Note: the PDK is modified. The flow below ran on ASAP7 with modified .lib files, in which the cells' delays, pin capacitances and power were randomly rescaled. The results are therefore not those of the original ASAP7. The other PDK files (.lef, .gds, wire RC) are unchanged.

--- src/rtl/pwm_pkg.sv ---
// Shared constants and FSM state type for the PWM capture block.
package pwm_pkg;

   localparam int unsigned DUTY_W    = 10;
   localparam int unsigned CNT_W_DEF = 20;

   typedef enum logic [1:0] {
      IDLE,
      HIGH,
      LOW
   } state_t;

endpackage

--- src/rtl/pwm_duty_div.sv ---
// Serial restoring divider: q = min(floor({num,10'b0} / den), 1023), one quotient bit per cycle.
// Used by pwm_capture only when PWM_CAPTURE_DUTY_EN is defined.
module pwm_duty_div
   import pwm_pkg::*;
#(
   parameter int unsigned N = CNT_W_DEF
) (
   input  logic              clk,
   input  logic              rst,
   input  logic              start,
   input  logic [N-1:0]      num,
   input  logic [N-1:0]      den,
   output logic              busy,
   output logic              done,
   output logic [DUTY_W-1:0] q
);

   localparam int unsigned W      = N + DUTY_W;
   localparam int unsigned STEP_W = $clog2(W + 1);

   logic [N-1:0]      den_q;
   logic [N-1:0]      rem_q;
   logic [W-1:0]      quo_q;
   logic [STEP_W-1:0] step_q;

   logic [N:0]        shifted;
   logic [N:0]        diff;
   logic              ge;
   logic [N-1:0]      rem_d;
   logic [W-1:0]      quo_d;

   // quo_q shifts dividend bits out at the top while quotient bits enter at the bottom
   always_comb begin
      shifted = {rem_q, quo_q[W-1]};
      diff    = shifted - {1'b0, den_q};
      ge      = (shifted >= {1'b0, den_q});
      rem_d   = ge ? diff[N-1:0] : shifted[N-1:0];
      quo_d   = {quo_q[W-2:0], ge};
   end

   always_ff @(posedge clk) begin
      if (rst) begin
         den_q  <= '0;
         rem_q  <= '0;
         quo_q  <= '0;
         step_q <= '0;
         busy   <= 1'b0;
         done   <= 1'b0;
         q      <= '0;
      end else begin
         done <= 1'b0;
         if (start) begin
            den_q  <= den;
            rem_q  <= '0;
            quo_q  <= {num, {DUTY_W{1'b0}}};
            step_q <= '0;
            busy   <= 1'b1;
         end else if (busy) begin
            rem_q  <= rem_d;
            quo_q  <= quo_d;
            step_q <= step_q + 1'b1;
            if (step_q == STEP_W'(W - 1)) begin
               busy <= 1'b0;
               done <= 1'b1;
               q    <= (|quo_d[W-1:DUTY_W]) ? '1 : quo_d[DUTY_W-1:0];
            end
         end
      end
   end

endmodule

--- src/rtl/pwm_capture.sv ---
// PWM decoder: high time and period in clk cycles, stuck detection, optional 10-bit duty.
// Define PWM_CAPTURE_DUTY_EN to build the duty divider; otherwise duty_q10/duty_valid are tied to 0.
module pwm_capture
   import pwm_pkg::*;
#(
   parameter int unsigned CNT_W       = CNT_W_DEF,
   parameter int unsigned SYNC_STAGES = 2
) (
   input  logic              clk,
   input  logic              rst,
   input  logic              pwm_in,
   output logic              level,
   output logic [CNT_W-1:0]  high_cnt,
   output logic [CNT_W-1:0]  period_cnt,
   output logic              meas_valid,
   output logic              stuck,
   output logic [DUTY_W-1:0] duty_q10,
   output logic              duty_valid
);

   localparam logic [CNT_W-1:0] CNT_MAX = '1;

   logic [SYNC_STAGES-1:0] sync_q;
   logic [SYNC_STAGES-1:0] fill_q;
   logic                   prev_q;
   logic                   armed_q;
   logic                   rise;
   logic                   fall;

   state_t                 state_q;
   state_t                 state_d;
   logic [CNT_W-1:0]       cnt_q;
   logic [CNT_W-1:0]       hi_snap_q;

   logic                   cnt_restart;
   logic                   take_snap;
   logic                   publish;
   logic                   set_stuck;
   logic                   clr_stuck;

   // fill_q marks when level reflects a real post-reset sample; armed_q needs a genuine low
   // so an input already high out of reset is not taken as a rise.
   always_ff @(posedge clk) begin
      if (rst) begin
         sync_q  <= '0;
         fill_q  <= '0;
         prev_q  <= 1'b0;
         armed_q <= 1'b0;
      end else begin
         sync_q <= {sync_q[SYNC_STAGES-2:0], pwm_in};
         fill_q <= {fill_q[SYNC_STAGES-2:0], 1'b1};
         prev_q <= sync_q[SYNC_STAGES-1];
         if (fill_q[SYNC_STAGES-1] && !sync_q[SYNC_STAGES-1])
            armed_q <= 1'b1;
      end
   end

   assign level = sync_q[SYNC_STAGES-1];
   assign rise  = level & ~prev_q;
   assign fall  = ~level & prev_q;

   always_ff @(posedge clk) begin
      if (rst)
         state_q <= IDLE;
      else
         state_q <= state_d;
   end

   always_comb begin
      state_d     = state_q;
      cnt_restart = 1'b0;
      take_snap   = 1'b0;
      publish     = 1'b0;
      set_stuck   = 1'b0;
      clr_stuck   = 1'b0;
      case (state_q)
         IDLE: begin
            if (rise && armed_q) begin
               state_d     = HIGH;
               cnt_restart = 1'b1;
               clr_stuck   = 1'b1;
            end
         end
         HIGH: begin
            if (fall) begin
               state_d   = LOW;
               take_snap = 1'b1;
            end else if (cnt_q == CNT_MAX) begin
               state_d   = IDLE;
               set_stuck = 1'b1;
            end
         end
         LOW: begin
            if (rise) begin
               state_d     = HIGH;
               cnt_restart = 1'b1;
               publish     = 1'b1;
            end else if (cnt_q == CNT_MAX) begin
               state_d   = IDLE;
               set_stuck = 1'b1;
            end
         end
         default: state_d = IDLE;
      endcase
   end

   // Counter is 1 on the cycle after the rise, so at the fall/next rise it equals cycles since the rise.
   always_ff @(posedge clk) begin
      if (rst) begin
         cnt_q      <= '0;
         hi_snap_q  <= '0;
         high_cnt   <= '0;
         period_cnt <= '0;
         meas_valid <= 1'b0;
         stuck      <= 1'b0;
      end else begin
         meas_valid <= 1'b0;
         if (cnt_restart)
            cnt_q <= CNT_W'(1);
         else if (state_q != IDLE && cnt_q != CNT_MAX)
            cnt_q <= cnt_q + 1'b1;
         if (take_snap)
            hi_snap_q <= cnt_q;
         if (publish) begin
            high_cnt   <= hi_snap_q;
            period_cnt <= cnt_q;
            meas_valid <= 1'b1;
         end
         if (set_stuck)
            stuck <= 1'b1;
         else if (clr_stuck)
            stuck <= 1'b0;
      end
   end

`ifdef PWM_CAPTURE_DUTY_EN
   logic              div_busy;
   logic              div_done;
   logic [DUTY_W-1:0] div_q;

   pwm_duty_div #(
      .N(CNT_W)
   ) u_div (
      .clk   (clk),
      .rst   (rst),
      .start (meas_valid),
      .num   (high_cnt),
      .den   (period_cnt),
      .busy  (div_busy),
      .done  (div_done),
      .q     (div_q)
   );

   assign duty_q10   = div_q;
   assign duty_valid = div_done & ~div_busy;
`else
   assign duty_q10   = '0;
   assign duty_valid = 1'b0;
`endif

endmodule
--- config.mk ---
export PLATFORM = asap7
export DESIGN_NAME = pwm_capture
export DESIGN_NICKNAME = d
export VERILOG_FILES = /design/src/rtl/pwm_pkg.sv /design/src/rtl/pwm_duty_div.sv /design/src/rtl/pwm_capture.sv
export SDC_FILE = /design/constraint.sdc
export NUM_CORES = 1
export LEC_CHECK = 0
export BC_NLDM_LIB_FILES = /design/modified/asap7sc7p5t_AO_RVT_FF_nldm_211120.lib /design/modified/asap7sc7p5t_INVBUF_RVT_FF_nldm_220122.lib /design/modified/asap7sc7p5t_OA_RVT_FF_nldm_211120.lib /design/modified/asap7sc7p5t_SIMPLE_RVT_FF_nldm_211120.lib /design/modified/asap7sc7p5t_SEQ_RVT_FF_nldm_220123.lib
export BUFFER_PORTS_ARGS = -buffer_cell BUFx2_ASAP7_75t_R
export CAP_MARGIN = 20
export CORE_MARGIN = 1
export CORE_UTILIZATION = 30
export CORNER = BC
export DETAILED_ROUTE_END_ITERATION = 10
export PLACE_DENSITY = 0.58
export SYNTH_ARGS = -nofsm -noshare
export SYNTH_HDL_FRONTEND = slang
export SYNTH_SLANG_ARGS = --single-unit
--- constraint.sdc ---
# times in ps, capacitances in fF
create_clock -name clk -period 240 [get_ports clk]
set_input_delay 24 -clock clk [delete_from_list [all_inputs] [get_ports clk]]
set_output_delay 24 -clock clk [all_outputs]
set_load 0.5 [all_outputs]
--- asap7_excerpts/config.mk ---
# Some lines of asap7/config.mk
# The design's config.mk overrides what is set with ?=.
export DONT_USE_CELLS          = *x1p*_ASAP7* *xp*_ASAP7*
export DONT_USE_CELLS          += SDF* ICG*
export IO_PLACER_H             ?= M4
export IO_PLACER_V             ?= M5
export MIN_ROUTING_LAYER       ?= M2
export MIN_CLK_ROUTING_LAYER   ?= M4
export MAX_ROUTING_LAYER       ?= M7
--- asap7_excerpts/tech.lef ---
# Some lines of asap7/lef/asap7_tech_1x_201209.lef
LAYER M1
  TYPE ROUTING ;
  DIRECTION VERTICAL ;
  PITCH 0.036 ;
  WIDTH 0.018 ;
END M1
LAYER M2
  TYPE ROUTING ;
  DIRECTION HORIZONTAL ;
  WIDTH 0.018 ;
  PITCH 0.045 0.036 ;
END M2
LAYER M3
  TYPE ROUTING ;
  DIRECTION VERTICAL ;
  PITCH 0.036 ;
  WIDTH 0.018 ;
END M3
LAYER M4
  TYPE ROUTING ;
  DIRECTION HORIZONTAL ;
  PITCH 0.048 ;
  WIDTH 0.024 ;
END M4
LAYER M5
  TYPE ROUTING ;
  DIRECTION VERTICAL ;
  PITCH 0.048 ;
  WIDTH 0.024 ;
END M5
LAYER M6
  TYPE ROUTING ;
  DIRECTION HORIZONTAL ;
  PITCH 0.064 ;
  WIDTH 0.032 ;
END M6
LAYER M7
  TYPE ROUTING ;
  DIRECTION VERTICAL ;
  PITCH 0.064 ;
  WIDTH 0.032 ;
  TYPE ROUTING ;
  DIRECTION VERTICAL ;
END M7
# Some lines of asap7/lef/asap7sc7p5t_28_R_1x_220121a.lef
SITE asap7sc7p5t
  CLASS CORE ;
  SIZE 0.054 BY 0.270 ;
END asap7sc7p5t
--- asap7_excerpts/setRC.tcl ---
# Some lines of asap7/setRC.tcl
# kohm/um and fF/um, for estimates until the routed wires are extracted.
set_layer_rc -layer M2 -resistance 4.62311E-02 -capacitance 1.84542E-01
set_layer_rc -layer M3 -resistance 3.63251E-02 -capacitance 1.53955E-01
set_layer_rc -layer M4 -resistance 2.03083E-02 -capacitance 1.89434E-01
set_layer_rc -layer M5 -resistance 1.93005E-02 -capacitance 1.71593E-01
set_layer_rc -layer M6 -resistance 1.18619E-02 -capacitance 1.76146E-01
set_layer_rc -layer M7 -resistance 1.25311E-02 -capacitance 1.47030E-01
set_wire_rc -signal -resistance 3.23151E-02 -capacitance 1.73323E-01
set_wire_rc -clock -resistance 5.13971E-02 -capacitance 1.44549E-01
--- asap7_excerpts/modified/cells.lib ---
/* modified .lib (not the original values) */
/* Excerpt of the modified library that the flow read. Cells: for some kinds of gate, the type with
   the most instances after synthesis (run 1). It also covers part of the worst setup path after
   synthesis (run 1). Delay tables are given for some arcs of that path, cut to the rows and columns
   near its slews and loads. Of an arc's conditions, only those that set its delay on the path are
   kept. Further tables are examples, with their first few index points only. All files have the
   units and conditions of the first. Other cells, attributes and tables are omitted. */
/* /design/modified/asap7sc7p5t_AO_RVT_FF_nldm_211120.lib (modified) */
library (asap7sc7p5t_AO_RVT_FF_nldm_211120) {
  delay_model : table_lookup;
  capacitive_load_unit (1,ff);
  leakage_power_unit : "1pW";
  time_unit : "1ps";
  voltage_unit : "1V";
  nom_voltage : 0.77;
  lu_table_template (delay_template_7x7_x1) {
    variable_1 : input_net_transition;
    variable_2 : total_output_net_capacitance;
  }
  cell (AO21x1_ASAP7_75t_R) {
    area : 0.08748;
    leakage_power () {
      value : 50.0292;
    }
    pin (Y) {
      direction : output;
      function : "(A1 * A2) + (B)";
      max_capacitance : 46.08;
      timing () {
        related_pin : "A1";
        timing_sense : positive_unate;
        timing_type : combinational;
        cell_rise (delay_template_7x7_x1) {
          index_1 ("5, 10");
          index_2 ("0.72, 1.44, 2.88");
          values ( \
            "9.59829, 11.369, 14.5405", \
            "10.2817, 12.0553, 15.2226" \
          );
        }
      }
    }
    pin (A1) {
      direction : input;
      capacitance : 0.489806;
      rise_capacitance : 0.489806;
      fall_capacitance : 0.483162;
    }
    pin (A2) {
      direction : input;
      capacitance : 0.500997;
      rise_capacitance : 0.500997;
      fall_capacitance : 0.500861;
    }
    pin (B) {
      direction : input;
      capacitance : 0.501226;
      rise_capacitance : 0.495186;
      fall_capacitance : 0.501226;
    }
  }
}
/* /design/modified/asap7sc7p5t_INVBUF_RVT_FF_nldm_220122.lib (modified) */
library (asap7sc7p5t_INVBUF_RVT_FF_nldm_211120) {
  lu_table_template (delay_template_7x7_x1) {
    variable_1 : input_net_transition;
    variable_2 : total_output_net_capacitance;
  }
  power_lut_template (power_template_7x7_x1) {
    variable_1 : input_transition_time;
    variable_2 : total_output_net_capacitance;
  }
  cell (BUFx2_ASAP7_75t_R) {
    area : 0.0729;
    leakage_power () {
      value : 76.5412;
    }
    pin (Y) {
      direction : output;
      function : "A";
      max_capacitance : 92.16;
      internal_power () {
        related_pin : "A";
        rise_power (power_template_7x7_x1) {
          index_1 ("5, 10");
          index_2 ("1.44, 2.88");
          values ( \
            "0.245585, 0.256792", \
            "0.238234, 0.247992" \
          );
        }
      }
    }
    pin (A) {
      direction : input;
      capacitance : 0.55396;
      rise_capacitance : 0.55396;
      fall_capacitance : 0.553638;
    }
  }
  cell (BUFx6f_ASAP7_75t_R) {
    area : 0.1458;
    pin (Y) {
      direction : output;
      function : "A";
      max_capacitance : 184.32;
      timing () {
        related_pin : "A";
        timing_sense : positive_unate;
        timing_type : combinational;
        cell_fall (delay_template_7x7_x1) {
          index_1 ("10, 20");
          index_2 ("2.88, 5.76");
          values ( \
            "13.7661, 15.4336", \
            "16.9338, 18.6272" \
          );
        }
      }
    }
    pin (A) {
      direction : input;
      capacitance : 1.27983;
      rise_capacitance : 1.27983;
      fall_capacitance : 1.27644;
    }
  }
  cell (INVx1_ASAP7_75t_R) {
    area : 0.04374;
    leakage_power () {
      value : 41.4226;
    }
    pin (Y) {
      direction : output;
      function : "!A";
      max_capacitance : 46.08;
      timing () {
        related_pin : "A";
        timing_sense : negative_unate;
        timing_type : combinational;
        cell_rise (delay_template_7x7_x1) {
          index_1 ("5, 10, 20");
          index_2 ("0.72, 1.44");
          values ( \
            "3.7066, 5.11599", \
            "4.76141, 6.31614", \
            "6.25416, 8.31931" \
          );
        }
      }
    }
    pin (A) {
      direction : input;
      capacitance : 0.69739;
      rise_capacitance : 0.697352;
      fall_capacitance : 0.69739;
    }
  }
}
/* /design/modified/asap7sc7p5t_OA_RVT_FF_nldm_211120.lib (modified) */
library (asap7sc7p5t_OA_RVT_FF_nldm_211120) {
  lu_table_template (delay_template_7x7_x1) {
    variable_1 : input_net_transition;
    variable_2 : total_output_net_capacitance;
  }
  power_lut_template (power_template_7x7_x1) {
    variable_1 : input_transition_time;
    variable_2 : total_output_net_capacitance;
  }
  cell (OA211x2_ASAP7_75t_R) {
    area : 0.11664;
    leakage_power () {
      value : 70.3168;
    }
    pin (Y) {
      direction : output;
      function : "(A1 * B * C) + (A2 * B * C)";
      max_capacitance : 92.16;
      timing () {
        related_pin : "B";
        timing_sense : positive_unate;
        timing_type : combinational;
        when : "(A1 * A2 * C)";
        cell_fall (delay_template_7x7_x1) {
          index_1 ("10, 20");
          index_2 ("1.44, 2.88");
          values ( \
            "37.2017, 41.1412", \
            "41.4866, 45.4318" \
          );
        }
      }
      internal_power () {
        related_pin : "C";
        when : "(!A1 * A2 * B)";
        rise_power (power_template_7x7_x1) {
          index_1 ("5, 10, 20");
          index_2 ("1.44, 2.88");
          values ( \
            "0.191078, 0.196073", \
            "0.189306, 0.194132", \
            "0.187107, 0.191184" \
          );
        }
      }
    }
    pin (A1) {
      direction : input;
      capacitance : 0.416698;
      rise_capacitance : 0.413212;
      fall_capacitance : 0.416698;
    }
    pin (A2) {
      direction : input;
      capacitance : 0.439223;
      rise_capacitance : 0.438952;
      fall_capacitance : 0.439223;
    }
    pin (B) {
      direction : input;
      capacitance : 0.336503;
      rise_capacitance : 0.336503;
      fall_capacitance : 0.331324;
    }
    pin (C) {
      direction : input;
      capacitance : 0.344391;
      rise_capacitance : 0.344391;
      fall_capacitance : 0.338139;
    }
  }
  cell (OAI21x1_ASAP7_75t_R) {
    area : 0.11664;
    pin (Y) {
      direction : output;
      function : "(!A1 * !A2) + (!B)";
      max_capacitance : 46.08;
      timing () {
        related_pin : "A1";
        timing_sense : negative_unate;
        timing_type : combinational;
        cell_rise (delay_template_7x7_x1) {
          index_1 ("10, 20");
          index_2 ("2.88, 5.76");
          values ( \
            "20.1852, 30.209", \
            "24.6018, 34.7074" \
          );
        }
      }
      timing () {
        related_pin : "A2";
        timing_sense : negative_unate;
        timing_type : combinational;
        cell_fall (delay_template_7x7_x1) {
          index_1 ("20, 40, 80");
          index_2 ("0.72, 1.44");
          values ( \
            "11.4608, 13.9113", \
            "13.9307, 16.9577", \
            "16.8239, 20.7117" \
          );
        }
      }
    }
    pin (A1) {
      direction : input;
      capacitance : 0.954192;
      rise_capacitance : 0.954192;
      fall_capacitance : 0.943188;
    }
    pin (A2) {
      direction : input;
      capacitance : 0.830768;
      rise_capacitance : 0.82976;
      fall_capacitance : 0.830768;
    }
    pin (B) {
      direction : input;
      capacitance : 1.06175;
      rise_capacitance : 1.06127;
      fall_capacitance : 1.06175;
    }
  }
}
/* /design/modified/asap7sc7p5t_SIMPLE_RVT_FF_nldm_211120.lib (modified) */
library (asap7sc7p5t_SIMPLE_RVT_FF_nldm_250407) {
  lu_table_template (delay_template_7x7) {
    variable_1 : input_net_transition;
    variable_2 : total_output_net_capacitance;
  }
  cell (AND3x1_ASAP7_75t_R) {
    area : 0.08748;
    cell_leakage_power : 58.6789;
    leakage_power () {
      value : 58.6789;
    }
    pin (Y) {
      direction : output;
      function : "(A * B * C)";
      max_capacitance : 46.08;
      timing () {
        related_pin : "A";
        timing_sense : positive_unate;
        timing_type : combinational;
        cell_rise (delay_template_7x7) {
          index_1 ("5, 10");
          index_2 ("0.72, 1.44, 2.88");
          values ( \
            "12.0258, 13.9803, 17.3177", \
            "12.9845, 14.9281, 18.2604" \
          );
        }
      }
    }
    pin (A) {
      direction : input;
      capacitance : 0.685988;
      rise_capacitance : 0.685043;
      fall_capacitance : 0.685988;
    }
    pin (B) {
      direction : input;
      capacitance : 0.643069;
      rise_capacitance : 0.643069;
      fall_capacitance : 0.63134;
    }
    pin (C) {
      direction : input;
      capacitance : 0.677688;
      rise_capacitance : 0.677688;
      fall_capacitance : 0.665152;
    }
  }
  cell (NAND2x1_ASAP7_75t_R) {
    area : 0.08748;
    cell_leakage_power : 75.9437;
    leakage_power () {
      value : 75.9437;
    }
    pin (Y) {
      direction : output;
      function : "(!A) + (!B)";
      max_capacitance : 46.08;
      timing () {
        related_pin : "A";
        timing_sense : negative_unate;
        timing_type : combinational;
        cell_rise (delay_template_7x7) {
          index_1 ("5, 10, 20");
          index_2 ("0.72, 1.44, 2.88");
          values ( \
            "6.51415, 8.19605, 11.4654", \
            "7.89094, 9.58289, 12.8745", \
            "10.3272, 12.3404, 15.7618" \
          );
        }
      }
    }
    pin (A) {
      direction : input;
      capacitance : 0.906343;
      rise_capacitance : 0.906343;
      fall_capacitance : 0.87806;
    }
    pin (B) {
      direction : input;
      capacitance : 0.907662;
      rise_capacitance : 0.90631;
      fall_capacitance : 0.907662;
    }
  }
  cell (NOR2x1_ASAP7_75t_R) {
    area : 0.08748;
    cell_leakage_power : 28.8999;
    leakage_power () {
      value : 28.8999;
    }
    pin (Y) {
      direction : output;
      function : "(!A * !B)";
      max_capacitance : 46.08;
      timing () {
        related_pin : "A";
        timing_sense : negative_unate;
        timing_type : combinational;
        cell_rise (delay_template_7x7) {
          index_1 ("5, 10, 20");
          index_2 ("0.72, 1.44");
          values ( \
            "5.56019, 7.10824", \
            "6.55892, 8.15638", \
            "7.8456, 9.75021" \
          );
        }
      }
    }
    pin (A) {
      direction : input;
      capacitance : 0.936918;
      rise_capacitance : 0.905365;
      fall_capacitance : 0.936918;
    }
    pin (B) {
      direction : input;
      capacitance : 0.949603;
      rise_capacitance : 0.949603;
      fall_capacitance : 0.947918;
    }
  }
  cell (OR3x1_ASAP7_75t_R) {
    area : 0.08748;
    cell_leakage_power : 84.4558;
    leakage_power () {
      value : 84.4558;
    }
    pin (Y) {
      direction : output;
      function : "(A) + (B) + (C)";
      max_capacitance : 46.08;
    }
    pin (A) {
      direction : input;
      capacitance : 0.568715;
      rise_capacitance : 0.568715;
      fall_capacitance : 0.567646;
    }
    pin (B) {
      direction : input;
      capacitance : 0.533473;
      rise_capacitance : 0.52327;
      fall_capacitance : 0.533473;
    }
    pin (C) {
      direction : input;
      capacitance : 0.562253;
      rise_capacitance : 0.550852;
      fall_capacitance : 0.562253;
    }
  }
  cell (OR4x2_ASAP7_75t_R) {
    area : 0.11664;
    pin (Y) {
      direction : output;
      function : "(A) + (B) + (C) + (D)";
      max_capacitance : 92.16;
      timing () {
        related_pin : "C";
        timing_sense : positive_unate;
        timing_type : combinational;
        cell_fall (delay_template_7x7) {
          index_1 ("5, 10, 20, 40");
          index_2 ("2.88, 5.76");
          values ( \
            "26.5032, 30.5394", \
            "27.1953, 31.234", \
            "28.526, 32.5646", \
            "31.1313, 35.1765" \
          );
        }
      }
    }
    pin (A) {
      direction : input;
      capacitance : 0.571549;
      rise_capacitance : 0.571549;
      fall_capacitance : 0.57055;
    }
    pin (B) {
      direction : input;
      capacitance : 0.534154;
      rise_capacitance : 0.523978;
      fall_capacitance : 0.534154;
    }
    pin (C) {
      direction : input;
      capacitance : 0.532164;
      rise_capacitance : 0.521554;
      fall_capacitance : 0.532164;
    }
    pin (D) {
      direction : input;
      capacitance : 0.547852;
      rise_capacitance : 0.535931;
      fall_capacitance : 0.547852;
    }
  }
  cell (OR5x1_ASAP7_75t_R) {
    area : 0.11664;
    pin (Y) {
      direction : output;
      function : "(A) + (B) + (C) + (D) + (E)";
      max_capacitance : 46.08;
      timing () {
        related_pin : "D";
        timing_sense : positive_unate;
        timing_type : combinational;
        cell_fall (delay_template_7x7) {
          index_1 ("10, 20, 40");
          index_2 ("2.88, 5.76");
          values ( \
            "31.0073, 37.5551", \
            "32.278, 38.827", \
            "34.4704, 41.0254" \
          );
        }
      }
    }
    pin (A) {
      direction : input;
      capacitance : 0.493586;
      rise_capacitance : 0.493586;
      fall_capacitance : 0.491929;
    }
    pin (B) {
      direction : input;
      capacitance : 0.454556;
      rise_capacitance : 0.444643;
      fall_capacitance : 0.454556;
    }
    pin (C) {
      direction : input;
      capacitance : 0.452812;
      rise_capacitance : 0.442418;
      fall_capacitance : 0.452812;
    }
    pin (D) {
      direction : input;
      capacitance : 0.453166;
      rise_capacitance : 0.441964;
      fall_capacitance : 0.453166;
    }
    pin (E) {
      direction : input;
      capacitance : 0.488635;
      rise_capacitance : 0.47672;
      fall_capacitance : 0.488635;
    }
  }
  cell (TIELOx1_ASAP7_75t_R) {
    area : 0.04374;
    cell_leakage_power : 1.09006;
    leakage_power () {
      value : 1.09006;
    }
    pin (L) {
      direction : output;
      function : "0";
    }
  }
  cell (XNOR2x2_ASAP7_75t_R) {
    area : 0.16038;
    cell_leakage_power : 157.452;
    leakage_power () {
      value : 157.452;
    }
    pin (Y) {
      direction : output;
      function : "(A * B) + (!A * !B)";
      max_capacitance : 92.16;
      timing () {
        related_pin : "A";
        timing_sense : non_unate;
        timing_type : combinational;
        cell_rise (delay_template_7x7) {
          index_1 ("5, 10, 20");
          index_2 ("1.44, 2.88, 5.76");
          values ( \
            "22.8088, 25.303, 29.7809", \
            "24.0798, 26.5799, 31.0532", \
            "26.3042, 28.8011, 33.286" \
          );
        }
      }
    }
    pin (A) {
      direction : input;
      capacitance : 0.952371;
      rise_capacitance : 0.94673;
      fall_capacitance : 0.952371;
    }
    pin (B) {
      direction : input;
      capacitance : 0.892619;
      rise_capacitance : 0.892619;
      fall_capacitance : 0.808031;
    }
  }
}
/* /design/modified/asap7sc7p5t_SEQ_RVT_FF_nldm_220123.lib (modified) */
library (asap7sc7p5t_SEQ_RVT_FF_nldm_220123) {
  lu_table_template (delay_template_7x7) {
    variable_1 : input_net_transition;
    variable_2 : total_output_net_capacitance;
  }
  power_lut_template (passive_power_template_7x1) {
    variable_1 : input_transition_time;
  }
  cell (DFFHQNx1_ASAP7_75t_R) {
    area : 0.2916;
    leakage_power () {
      value : 170.289;
    }
    pin (QN) {
      direction : output;
      function : "IQN";
      max_capacitance : 46.08;
      timing () {
        related_pin : "CLK";
        timing_sense : non_unate;
        timing_type : rising_edge;
        cell_fall (delay_template_7x7) {
          index_1 ("5, 10, 20");
          index_2 ("1.44, 2.88, 5.76");
          values ( \
            "27.1996, 31.5898, 38.3234", \
            "28.361, 32.7522, 39.485", \
            "30.4252, 34.8117, 41.5468" \
          );
        }
      }
    }
    pin (CLK) {
      direction : input;
      capacitance : 0.448929;
      rise_capacitance : 0.445006;
      fall_capacitance : 0.448929;
      internal_power () {
        when : "(!D * !QN)";
        fall_power (passive_power_template_7x1) {
          index_1 ("5, 10");
          values ( \
            "0.59125, 0.586477" \
          );
        }
      }
    }
    pin (D) {
      direction : input;
      capacitance : 0.534361;
      rise_capacitance : 0.534361;
      fall_capacitance : 0.53256;
    }
    ff (IQN,IQNN) {
      clocked_on : "CLK";
      next_state : "!D";
    }
  }
}
Results with the modified .lib:
; ---- After elaboration in Yosys (flattened, before gate mapping)
; Cells that the tools add are included.
[op_classes]
add_sub_neg = 1
n_eq_ne = 5
muxes = 22
bitwise = 4
n_reduce_logical = 9
[ops]
columns = operator, n
row1 = "20-bit by 1-bit adder with 20-bit output, second input constant", 1
row2 = "20-bit equality test, second input constant", 1
row3 = "20-bit inequality test, second input constant", 1
row4 = 1-bit 2-to-1 mux, 15
row5 = 2-bit 2-to-1 mux, 4
row6 = 2-bit one-hot mux with 3 select lines, 1
row7 = 2-bit nonzero test, 3
row8 = 1-bit one-hot mux with 2 select lines, 2
row9 = 1-bit logical AND, 3
row10 = 1-bit AND, 2
row11 = "2-bit by 1-bit equality test with 1-bit output, second input constant", 1
row12 = "2-bit equality test, second input constant", 1
row13 = 2-bit zero test, 1
row14 = "2-bit inequality test, second input constant", 1
row15 = 1-bit inverter, 2
row16 = 2-bit OR reduction, 1
row17 = 1-bit zero test, 1
[word_totals]
regBits = 90
input_bits = 3
output_inout_bits = 54
elab_cells = 54

; ---- Longest topological paths before layout
; Gate-level depths: netlist (run 1).
[depth]
depth_word = 7
mapped_depth = 8
depth_no_buf = 5

; ---- Worst setup path before layout (run 1)
; OpenSTA, ideal clock, no wires.
[synth_timing]
path_type = register -> register
from = reg cnt_q[3]
to = reg cnt_q[3]
t_arrival_ps = 182.2
path_slack_ps = 54.0
path_stages_with_launch = 7
path_cell_list = DFFHQNx1 -> OR5x1 -> OR4x2 -> OAI21x1 -> OAI21x1 -> OA211x2 -> BUFx6f
[synth_via]
elab_chain_cells = 2
[synth_rtl]
columns = item, line_no
row1 = start: declaration, pwm_capture.sv:32  ; logic [CNT_W-1:0] cnt_q;
row2 = start signal: assignment, pwm_capture.sv:121  ; cnt_q <= cnt_q + 1'b1;
row3 = branches (longest 2 deep; another with 20-bit by 1-bit adder with 20-bit output), -
; Parallel ways; which one is timed is not known.
; A chain may end at the register's enable or synchronous reset.

; ---- Worst setup path after layout (run 1)
; Same ends and word-level chain as after synthesis.

; ---- Use of the excerpt's cells after synthesis (run 1)
[synth_cell_usage]
columns = cell, n, total_area_um2
row1 = BUFx2, 94, 6.853
row2 = DFFHQNx1, 90, 26.244
row3 = NAND2x1, 69, 6.036
row4 = INVx1, 68, 2.974
row5 = OA211x2, 67, 7.815
row6 = AND3x1, 11, 0.962
row7 = OR3x1, 11, 0.962
row8 = NOR2x1, 8, 0.700
row9 = OAI21x1, 6, 0.700
row10 = XNOR2x2, 5, 0.802
row11 = AO21x1, 4, 0.350
row12 = OR5x1, 3, 0.350
row13 = BUFx6f, 1, 0.146
row14 = OR4x2, 1, 0.117
row15 = TIELOx1, 1, 0.044
row16 = types not in the excerpt (12), 38, 4.010
row17 = all cells, 477, 59.064

; ---- Worst setup path after synthesis (run 1), arc by arc
; OpenSTA, ideal clock, no wires.
[synth_launch]
path_type = register -> register
launch_clk_at_ps = 0.0
[synth_path_arcs]
columns = cell, arc, edge_in_out, input_slew_ps, load_fF, cell_delay_ps, t_out_ps
row1 = DFFHQNx1, CLK -> QN, rise -> fall, 0.0, 2.71, 29.9, 29.9
row2 = OR5x1, D -> Y, fall -> fall, 18.1, 2.98, 32.3, 62.2
row3 = OR4x2, C -> Y, fall -> fall, 17.8, 4.34, 30.3, 92.4
row4 = OAI21x1, A1 -> Y, fall -> rise, 15.2, 3.63, 25.1, 117.5
row5 = OAI21x1, A2 -> Y, rise -> fall, 37.9, 0.33, 12.1, 129.6
row6 = OA211x2, B -> Y, fall -> fall, 14.4, 1.28, 38.6, 168.3
row7 = BUFx6f, A -> Y, fall -> fall, 14.9, 0.53, 13.9, 182.2
[synth_capture]
t_arrival_ps = 182.2
t_required_ps = 236.2
path_slack_ps = 54.0

Results with the modified .lib:
==> key figures, run 1 <==
Pwr
  • Leak: roughly 39 nW
  • PwrDens: around 13000 mW/mm^2
  • Peak VDD IR: 2.619 mV
  • Total power: 0.0007613 W

Placed design
  • DP Wirelength: 688.9 um
  • GPL Wtd Cong: 0.5298
  • IO Port Bufs: 45

Detailed routing
  • Initial DRC Count: 87
  • Total wire length: between 900 and 1000 um
  • Pre-antenna DRT Iters: 4
  • WL M4: between 70 and 80 um
  • Routed wl M3: between 400 and 500 um
  • Vias/cell: 6.235
  • Via count: roughly 3500
  • Post-route DRC: 0
  • DRT M2 WL: 407 um
  • Final ANT Viol Nets: 0
  • Top sig layer: M5
  • Mean routed wirelength per cell: about 1.7 um

Clock tree
  • Total CTS buffers: 9
  • CTS tree: done
  • H-tree Lvls: 3
  • Sink Count: 90
  • Max clock buf depth: 2
  • Setup Buffers After CTS: 0
  • Clock root buffer master: BUFx4
  • Reg clk slew, reported paths: 20 ps
  • Worst-Skew Late Latency: ~50 ps

Final layout
  • Filler instances: around 870
  • Reg area: 26.24 um^2
  • Commonest non-fill, non-tap cell in the layout: DFFHQNx1
  • Most frequent cells in the layout: 90 x DFFHQNx1, 69 x NAND2x1, 68 x INVx1
  • Final Core Density: between 30% and 40%
  • Layout area overhead: 2.616%
  • Antenna Cells: 0
  • Net count, final: about 460
  • Share of layout cells above drive strength 1: a little over a third
  • Multi-input logic area: between 20 and 25 um^2

STA
  • Slew Viols, Final: 0
  • Hold WS: 4.505 ps
  • Slew at the pin closest to its max-slew limit: about 120 ps
  • Crit path time final: ~180 ps
  • Rel. slew slack: between 60% and 70%
  • Final Cycle Share: 76.44%
  • # setup viols final: 0
  • Setup TNS: 0 ps
  • RSZ-0062 raised after global routing: false
  • Final hold vios: 0
  • Final Skew: 3.646 ps
  • Highest clock rate: 5.451 GHz

Yosys
  • Syn. warnings: 1
  • Avg Inst Size Synth: roughly 0.12 um^2
  • Distinct cells, synth: 27
  • Top FF cell, synth: DFFHQNx1
  • Post-Synthesis Cells: about 480
  • Post-Syn Area: 59.06 um^2
  • Seq cells post-synth: 90
  • Register area share after synthesis: between 40 and 50%
  • Post-synth ARST share: 0%

Die
  • Die height: 16.03 um
  • Core Footprint: approximately 190 um^2
  • Die width: 16.03 um
  • Die area: 257.0 um^2
  • IO Pins: 57
  • Floorplan row count: 51
  • Initial Utilization: 30.67%

Setup path
  • CP endpoint: cnt_q[3]
  • Crit path kind: register to register
  • Stages on worst setup path: 5
  • R2r setup slk: 57 ps
  • CP peak stage delay: roughly 38 ps
  • R2r endpoint: cnt_q[3]
  • Worst-path cell chain: OR5x1, OR4x2, OAI21x1, OAI21x1, OA211x2
  • Max Fanout on Critical Path: 7
  • Worst EP required: roughly 290 ps
  • R2r worst-path depth: 5
  • Crit path launch: cnt_q[3]
  • RR Startpoint: cnt_q[3]
  • WP data arrival: ~230 ps
  • CP delay by family, top: compound AO/OA/AOI/OAI gates
  • CP Launch Type: register
  • Most used cell, CP: OAI21x1
  • Crit end category: register
  • Slowest CP cell: OA211x2
  • Worst path buffer plus inverter count: 0

Global routing
  • Vias in the first global route: 3227
  • GRT Util Overall: 4.661%
  • Largest net degree at the start of global routing: 66
  • Gr ovfl total: 0
  • First-pass GRT wire length: 1556 um

Flow run
  • Max cap viols: 0

Status
  • Status: complete, no violations

Min path
  • Min-delay worst type: primary input to register
==> tightest hold or removal path, stage by stage <==
cell    delay, ps
BUFx2          10
BUFx2          22
NOR2x1          7
==> kinds of logic after synthesis <==
logic type             after synthesis  share of synthesized area, %
flip-flops                          90                         44.43
XOR/XNOR                             5                         1.358
AND/OR/NAND/NOR                    130                         20.22
AO/OA/AOI/OAI                       85                         16.59
buffers and inverters              166                         17.33
other                                1                       0.07406
==> worst min path at each step <==
stage	slack, ps	cells past startpoint	endpoint	from
finish	5	3	sync_q[1]	rst
global route	3	3	sync_q[1]	rst
global placement	24	1	fill_q[1]	fill_q[0]
detailed placement	24	1	fill_q[1]	fill_q[0]
CTS	3	3	sync_q[1]	rst
floorplan	24	1	fill_q[1]	fill_q[0]
==> report_power, final <==
part,internal [W],leakage [nW],switching (W)
logic,0.00000682,20.9,0.0000127
registers,0.000458,16.7,0.00000253
clock network,0.000105,0.913,0.000176
total,0.000570,38.6,0.000191
==> synth_stat cells, drive strengths merged, types with 5 or more instances <==
library cell | number | area [um^2]
OR3 | 13 | 1.225
AND3 | 11 | 0.9623
OAI21 | 6 | 0.6998
NAND2 | 69 | 6.036
DFFHQN | 90 | 26.24
AND2 | 9 | 0.7873
OR4 | 5 | 0.5249
INV | 68 | 2.974
AND4 | 5 | 0.5103
NOR2 | 9 | 0.8456
BUF | 98 | 7.261
OA211 | 67 | 7.815
XNOR2 | 5 | 0.8019
==> flip-flops by register name, summed over array words and instances (netlist names) <==
register,count
armed_q,1
cnt_q,20
fill_q,2
hi_snap_q,20
high_cnt,20
meas_valid,1
period_cnt,20
prev_q,1
state_q,2
stuck,1
sync_q,2
==> what timing repair did <==
item	CTS	global route
resized for setup	0	0
hold buffers	3	0
endpoints found under the hold margin	7	0
==> metal layers <==
metal / up-vias / track usage, %
M7: - / 0
M6: 0 / 0
M5: 0 / 1.789
M4: 42 / 1.936
M3: 167 / 8.815
M2: 1856 / 10.29
M1: 1414 / -
==> through the flow <==
step	std cells	worst slack (ps)	instance area, um^2
3_5_place_dp	541	53.26	59.11
3_3_place_gp	541	58.10	59.11
2_1_floorplan	487	54.00	59.50
4_1_cts	558	58.40	60.61
5_1_grt	558	52.26	60.61
6_report	558	56.53	60.61
==> area by class of cell <==
cell class,instances,share of cell area (%)
clock inverters,5,0.6014
flip-flops and latches,90,43.30
repair buffers,53,6.784
tie cells,11,0.7938
inverters,68,4.907
clock buffers,9,1.516
multi-input cells,220,37.19
well taps,102,4.907
Note: power is estimated with default switching activity, not from simulation.
==> run 2, diff against run 1 <==
==> constraint.sdc (replaced) <==
# times in ps, capacitances in fF
create_clock -name clk -period 170 [get_ports clk]
set_input_delay 17 -clock clk [delete_from_list [all_inputs] [get_ports clk]]
set_output_delay 17 -clock clk [all_outputs]
set_load 0.5 [all_outputs]
Results with the modified .lib:
==> run 2 against run 1 <==
  * Worst hold slack improved by 0.67 ps
  * Utilization rose by 1.7 points
  * Critical path depth unchanged
  * Sequential share of layout area fell by 2.2 points
  * Clock skew fell by 0.11 ps
  * Flip-flop and latch count did not move
  * Combinational power is 77% higher
==> key figures, run 2 (synthesized netlist as in run 1, its figures left out) <==
Detailed routing
  • Pre-antenna DRT Iters: 4 (unchanged)
  • Final ANT Viol Nets: 0 (unchanged)
  • Vias/cell: 6.073 (was 6.235)
  • Initial DRC Count: 103 (was 87)
  • Mean routed wirelength per cell: 1.654 um (was 1.715 um)
  • Via count: 3601 (was 3479)
  • Post-route DRC: 0 (unchanged)
  • Total wire length: 981 um (was 957 um)

Pwr
  • Total power: 0.001135 W (was 0.0007613 W)
  • Leak: 42.74 nW (was 38.59 nW)
  • Peak VDD IR: 3.823 mV (was 2.619 mV)
  • PwrDens: 17760 mW/mm^2 (was 12560 mW/mm^2)

Clock tree
  • Total CTS buffers: 9 (unchanged)
  • CTS tree: done (unchanged)
  • Post-cts repair resize count: 0 (unchanged)
  • Reg clk slew, reported paths: 19 ps (was 20 ps)
  • Sink Count: 90 (unchanged)
  • Worst-Skew Late Latency: 49 ps (was 50 ps)
  • H-tree Lvls: 3 (unchanged)
  • Clock root buffer master: BUFx4 (unchanged)
  • Max clock buf depth: 2 (unchanged)

STA
  • Final Skew: 3.531 ps (was 3.646 ps)
  • Highest clock rate: 5.993 GHz (was 5.451 GHz)
  • # setup viols final: 0 (unchanged)
  • Final Cycle Share: 98.16% (was 76.44%)
  • Rel. slew slack: 83.19% (was 61.76%)
  • Slew at the pin closest to its max-slew limit: 53.80 ps (was 122.4 ps)
  • Crit path time final: 166.9 ps (was 183.5 ps)
  • Slew Viols, Final: 0 (unchanged)
  • RSZ-0062 raised after global routing: true (was false)
  • Final hold vios: 0 (unchanged)
  • Hold WS: 5.175 ps (was 4.505 ps)

Setup path
  • Crit path launch: cnt_q[0] (was cnt_q[3])
  • Max Fanout on Critical Path: 5 (was 7)
  • R2r worst-path depth: 5 (unchanged)
  • Worst EP required: 218 ps (was 290 ps)
  • Crit path kind: register to register (unchanged)
  • CP endpoint: cnt_q[3] (unchanged)
  • R2r setup slk: 3 ps (was 57 ps)
  • R2r endpoint: cnt_q[3] (unchanged)
  • WP data arrival: 215 ps (was 234 ps)
  • Crit end category: register (unchanged)
  • RR Startpoint: cnt_q[0] (was cnt_q[3])
  • CP Launch Type: register (unchanged)

Die
  • Core Footprint: 192.6 um^2 (unchanged)
  • IO Pins: 57 (unchanged)
  • Die area: 257.0 um^2 (unchanged)
  • Die width: 16.03 um (unchanged)
  • Die height: 16.03 um (unchanged)
  • Initial Utilization: 30.67% (unchanged)
  • Floorplan row count: 51 (unchanged)

Global routing
  • GRT Util Overall: 4.802% (was 4.661%)
  • First-pass GRT wire length: 1603 um (was 1556 um)
  • Largest net degree at the start of global routing: 64 (was 66)
  • Gr ovfl total: 0 (unchanged)
  • Vias in the first global route: 3348 (was 3227)

Status
  • Status: complete, no violations (unchanged)

Final layout
  • Layout area overhead: 8.170% (was 2.616%)
  • Share of layout cells above drive strength 1: 39.92% (was 35.09%)
  • Commonest non-fill, non-tap cell in the layout: DFFHQNx1 (unchanged)
  • Most frequent cells in the layout: 89 x DFFHQNx1, 69 x NAND2x1, 68 x INVx1 (was 90 x DFFHQNx1, 69 x NAND2x1, 68 x INVx1)
  • Net count, final: 490 (was 456)
  • Filler instances: 900 (was 868)
  • Antenna Cells: 0 (unchanged)

Placed design
  • DP Wirelength: 729.9 um (was 688.9 um)
  • IO Port Bufs: 45 (unchanged)
  • GPL Wtd Cong: 0.5291 (was 0.5298)

Min path
  • Min-delay worst type: primary input to register (unchanged)

Flow run
  • Max cap viols: 0 (unchanged)
run 2: changes by cell type in the layout (fill, tap and decap cells not counted), sizes merged:
cell,change
INV,-3
BUF,+38
run 2: worst max-delay path: stages, from the launching register on:
cell,delay (ps)
DFFHQNx1,30
OR5x1,33
OR4x2,27
OAI21x1,25
OAI21x1,11
OA211x2,40
run 2: layout make-up:
type / count / area (um^2) / area share (%)
well taps: 102 / 2.974 / 4.655
multi-input cells: 220 / 22.54 / 35.28
clock buffers: 13 / 1.414 / 2.214
repair buffers: 87 / 7.100 / 11.11
inverters: 68 / 2.974 / 4.655
tie cells: 11 / 0.4811 / 0.7531
flip-flops and latches: 90 / 26.26 / 41.10
clock inverters: 2 / 0.1458 / 0.2282
run 2: repair_timing:
| item | CTS | global route |
|---|---|---|
| hold buffers | 5 | 1 |
| setup buffers | 0 | 1 |
| endpoints found under the hold margin | 7 | 1 |
| endpoints found under the setup margin | 0 | 4 |
run 2: worst min path at each step:
stage / start / to / slack, ps / cells past startpoint
2_1_floorplan: pwm_in / sync_q[0] / 18 / 1
3_3_place_gp: fill_q[0] / fill_q[1] / 24 / 1
5_1_grt: rst / fill_q[1] / 4 / 4
3_5_place_dp: fill_q[0] / fill_q[1] / 24 / 1
4_1_cts: pwm_in / sync_q[0] / 0.4 / 4
6_report: rst / sync_q[1] / 5 / 4
run 2: routing by layer:
| layer | up-vias | track usage, % | wire [um] |
|---|---|---|---|
| M7 | - | 0 | 0 |
| M5 | 0 | 2.103 | 37 |
| M3 | 158 | 9.048 | 457 |
| M6 | 0 | 0 | 0 |
| M1 | 1483 | - | - |
| M4 | 45 | 1.633 | 68 |
| M2 | 1915 | 10.75 | 417 |
run 2: stage by stage:
stage	cell area (um^2)	cells	util (%)	TNS, ps	worst slack (ps)
CTS	63.73	591	33.09	0	1.504
global route	63.89	593	33.17	-2.404	-1.888
finish	63.89	593	33.17	0	3.125
floorplan	59.54	487	-	-19.82	-14.79
detailed placement	61.80	571	32.09	-3.252	-3.252
global placement	61.80	571	32.09	0	0.9655
run 2: power breakdown:
| group | internal [W] | switching [W] | total, W |
|---|---|---|---|
| clock | 0.000216 | 0.000234 | 0.000450 |
| combinational | 0.0000148 | 0.0000199 | 0.0000347 |
| sequential | 0.000647 | 0.00000308 | 0.000650 |
| total | 0.000877 | 0.000257 | 0.00113 |
==> run 3, diff against run 2 <==
--- a/config.mk
+++ b/config.mk
@@ -8,11 +8,14 @@
 export BC_NLDM_LIB_FILES = /design/modified/asap7sc7p5t_AO_RVT_FF_nldm_211120.lib /design/modified/asap7sc7p5t_INVBUF_RVT_FF_nldm_220122.lib /design/modified/asap7sc7p5t_OA_RVT_FF_nldm_211120.lib /design/modified/asap7sc7p5t_SIMPLE_RVT_FF_nldm_211120.lib /design/modified/asap7sc7p5t_SEQ_RVT_FF_nldm_220123.lib
 export BUFFER_PORTS_ARGS = -buffer_cell BUFx2_ASAP7_75t_R
 export CAP_MARGIN = 20
+export CELL_PAD_IN_SITES_DETAIL_PLACEMENT = 1
+export CELL_PAD_IN_SITES_GLOBAL_PLACEMENT = 1
 export CORE_MARGIN = 1
 export CORE_UTILIZATION = 30
 export CORNER = BC
+export CTS_BUF_LIST = BUFx8_ASAP7_75t_R BUFx16f_ASAP7_75t_R
 export DETAILED_ROUTE_END_ITERATION = 10
-export PLACE_DENSITY = 0.58
+export PLACE_DENSITY = 0.67
 export SYNTH_ARGS = -nofsm -noshare
 export SYNTH_HDL_FRONTEND = slang
 export SYNTH_SLANG_ARGS = --single-unit
Results with the modified .lib:
==> run 3 against run 2 <==
  * Global-route usage increased by 0.24 points
  * Routed wire length increased by 5.7%
  * Die area unchanged
  * Clock-buffer cell count decreased by 3
  * Critical path type unchanged
  * Largest cell class unchanged
==> key figures, run 3 (synthesized netlist as in run 1, its figures left out) <==
Status
  • Status: complete, no violations (unchanged)

STA
  • Rel. slew slack: 77.65% (was 83.19%)
  • Final hold vios: 0 (unchanged)
  • Slew at the pin closest to its max-slew limit: 71.51 ps (was 53.80 ps)
  • # setup viols final: 0 (unchanged)
  • Highest clock rate: 5.930 GHz (was 5.993 GHz)
  • Slew Viols, Final: 0 (unchanged)
  • Final Cycle Share: 99.20% (was 98.16%)
  • RSZ-0062 raised after global routing: true (unchanged)
  • Final Skew: 2.409 ps (was 3.531 ps)
  • Hold WS: 2.379 ps (was 5.175 ps)
  • Crit path time final: 168.6 ps (was 166.9 ps)

Die
  • Core Footprint: 192.6 um^2 (unchanged)
  • Die width: 16.03 um (unchanged)
  • Floorplan row count: 51 (unchanged)
  • IO Pins: 57 (unchanged)
  • Die height: 16.03 um (unchanged)
  • Initial Utilization: 30.67% (unchanged)
  • Die area: 257.0 um^2 (unchanged)

Min path
  • Hold path cells: 3 (was 4)
  • Min-delay src: rst (unchanged)
  • WHS Endpoint: fill_q[1] (was sync_q[1])
  • Min-delay worst type: primary input to register (unchanged)

Placed design
  • Inst Count DP: 569 (was 571)
  • IO Port Bufs: 45 (unchanged)
  • GPL Wtd Cong: 0.5309 (was 0.5291)
  • DP Wirelength: 790.8 um (was 729.9 um)

Final layout
  • Filler instances: 1081 (was 900)
  • Most frequent cells in the layout: 89 x DFFHQNx1, 70 x INVx1, 69 x NAND2x1 (was 89 x DFFHQNx1, 69 x NAND2x1, 68 x INVx1)
  • Antenna Cells: 0 (unchanged)
  • Multi-input logic area: 22.54 um^2 (unchanged)
  • Net count, final: 485 (was 490)
  • Share of layout cells above drive strength 1: 39.01% (was 39.92%)
  • Layout area overhead: 8.417% (was 8.170%)
  • Finished Layout Cells: 589 (was 593)
  • Reg area: 26.26 um^2 (unchanged)
  • Final Core Density: 33.25% (was 33.17%)
  • Commonest non-fill, non-tap cell in the layout: DFFHQNx1 (unchanged)

Clock tree
  • Worst-Skew Late Latency: 42 ps (was 49 ps)
  • Reg clk slew, reported paths: 13 ps (was 19 ps)
  • Sink Count: 90 (unchanged)
  • CTS tree: done (unchanged)
  • Post-cts repair resize count: 0 (unchanged)
  • H-tree Lvls: 3 (unchanged)
  • Clock root buffer master: BUFx8 (was BUFx4)
  • Total CTS buffers: 9 (unchanged)
  • Max clock buf depth: 2 (unchanged)

Flow run
  • Max cap viols: 0 (unchanged)

Pwr
  • Leak: 43.05 nW (was 42.74 nW)
  • Peak VDD IR: 4.796 mV (was 3.823 mV)
  • PwrDens: 19420 mW/mm^2 (was 17760 mW/mm^2)

Setup path
  • Crit path kind: register to register (unchanged)
  • CP Launch Type: register (unchanged)
  • R2r setup slk: 1 ps (was 3 ps)
  • Max Fanout on Critical Path: 5 (unchanged)
  • Crit end category: register (unchanged)
  • CP peak stage delay: 40 ps (about the same)
  • Worst path buffer plus inverter count: 0 (unchanged)
  • Slowest CP cell: OA211x2 (unchanged)
  • Worst EP required: 209 ps (was 218 ps)
  • CP delay by family, top: compound AO/OA/AOI/OAI gates (unchanged)
  • WP data arrival: 208 ps (was 215 ps)
  • R2r endpoint: cnt_q[3] (unchanged)
  • Worst-path cell chain: OR5x1, OR4x2, OAI21x1, OAI21x1, OA211x2 (unchanged)
  • R2r worst-path depth: 5 (unchanged)
  • RR Startpoint: cnt_q[0] (unchanged)
  • Most used cell, CP: OAI21x1 (unchanged)

Detailed routing
  • Via count: 3564 (was 3601)
  • Vias/cell: 6.051 (was 6.073)
  • Pre-antenna DRT Iters: 4 (unchanged)
  • Final ANT Viol Nets: 0 (unchanged)
  • Mean routed wirelength per cell: 1.761 um (was 1.654 um)
  • Total wire length: 1037 um (was 981 um)
  • Post-route DRC: 0 (unchanged)
  • Initial DRC Count: 80 (was 103)

Global routing
  • First-pass GRT wire length: 1684 um (was 1603 um)
  • Largest net degree at the start of global routing: 45 (was 64)
  • GRT Util Overall: 5.037% (was 4.802%)
  • Gr ovfl total: 0 (unchanged)
  • Vias in the first global route: 3555 (was 3348)
==> run 3: changes by cell type in the layout (fill, tap and decap cells not counted), sizes merged <==
cell / previous run / this run
BUF: 100 / 92
INV: 70 / 74
==> run 3: cell type report <==
class                   count  share of cell area, %
flip-flops and latches     90                  41.01
multi-input cells         220                  35.20
repair buffers             82                  10.41
tie cells                  11                 0.7514
well taps                 102                  4.645
clock buffers              10                  2.732
inverters                  68                  4.645
clock inverters             6                 0.6148
==> run 3: through the flow <==
step           worst slack (ps)  area (um^2)  TNS (ps)   power, W
2_1_floorplan            -14.79        59.54    -19.82  0.0007058
3_3_place_gp              1.071        61.57         0  0.0007055
3_5_place_dp             -2.984        61.57    -4.522  0.0007057
4_1_cts                   1.781        63.86         0   0.001255
5_1_grt                  -3.821        64.04    -5.762   0.001278
6_report                  1.354        64.04         0   0.001243
==> run 3: layer usage <==
layer | routed length, um | share of wire (%) | vias to the layer above | track usage (%)
M7 | 0 | 0 | - | 0
M6 | 0 | 0 | 0 | 0
M5 | 35 | 3.4 | 0 | 1.978
M4 | 49 | 4.7 | 46 | 1.497
M3 | 498 | 48 | 132 | 9.895
M2 | 454 | 44 | 1912 | 11.18
M1 | - | - | 1474 | -
==> run 3: worst max path at each step <==
stage | start | to | slack, ps | depth (start not counted)
final | cnt_q[0] | cnt_q[3] | 1 | 5
after global placement | cnt_q[4] | stuck | 1 | 6
after floorplan | cnt_q[3] | cnt_q[3] | -15 | 6
after global routing | cnt_q[0] | cnt_q[3] | -4 | 5
after CTS | cnt_q[4] | stuck | 2 | 6
after detailed placement | cnt_q[4] | cnt_q[3] | -3 | 5
==> run 3: timing repair <==
item                                    4_1_cts  5_1_grt
hold endpoints to repair                      1        0
setup buffers                                 0        2
endpoints found under the setup margin        0        2
hold buffers                                  2        0
==> run 3: worst min-delay path: cells and delay by family <==
kind                   cells  cell delay (ps)
buffers and inverters      2               30
and+or+nand+nor            1                6
==> run 3: where the power goes <==
| part | switching (W) | total, W | internal, W | leakage (nW) |
|---|---|---|---|---|
| clock | 0.000257 | 0.000557 | 0.000300 | 1.65 |
| sequential | 0.00000278 | 0.000653 | 0.000651 | 16.8 |
| combinational | 0.0000197 | 0.0000326 | 0.0000128 | 24.6 |
| total | 0.000279 | 0.00124 | 0.000964 | 43.1 |
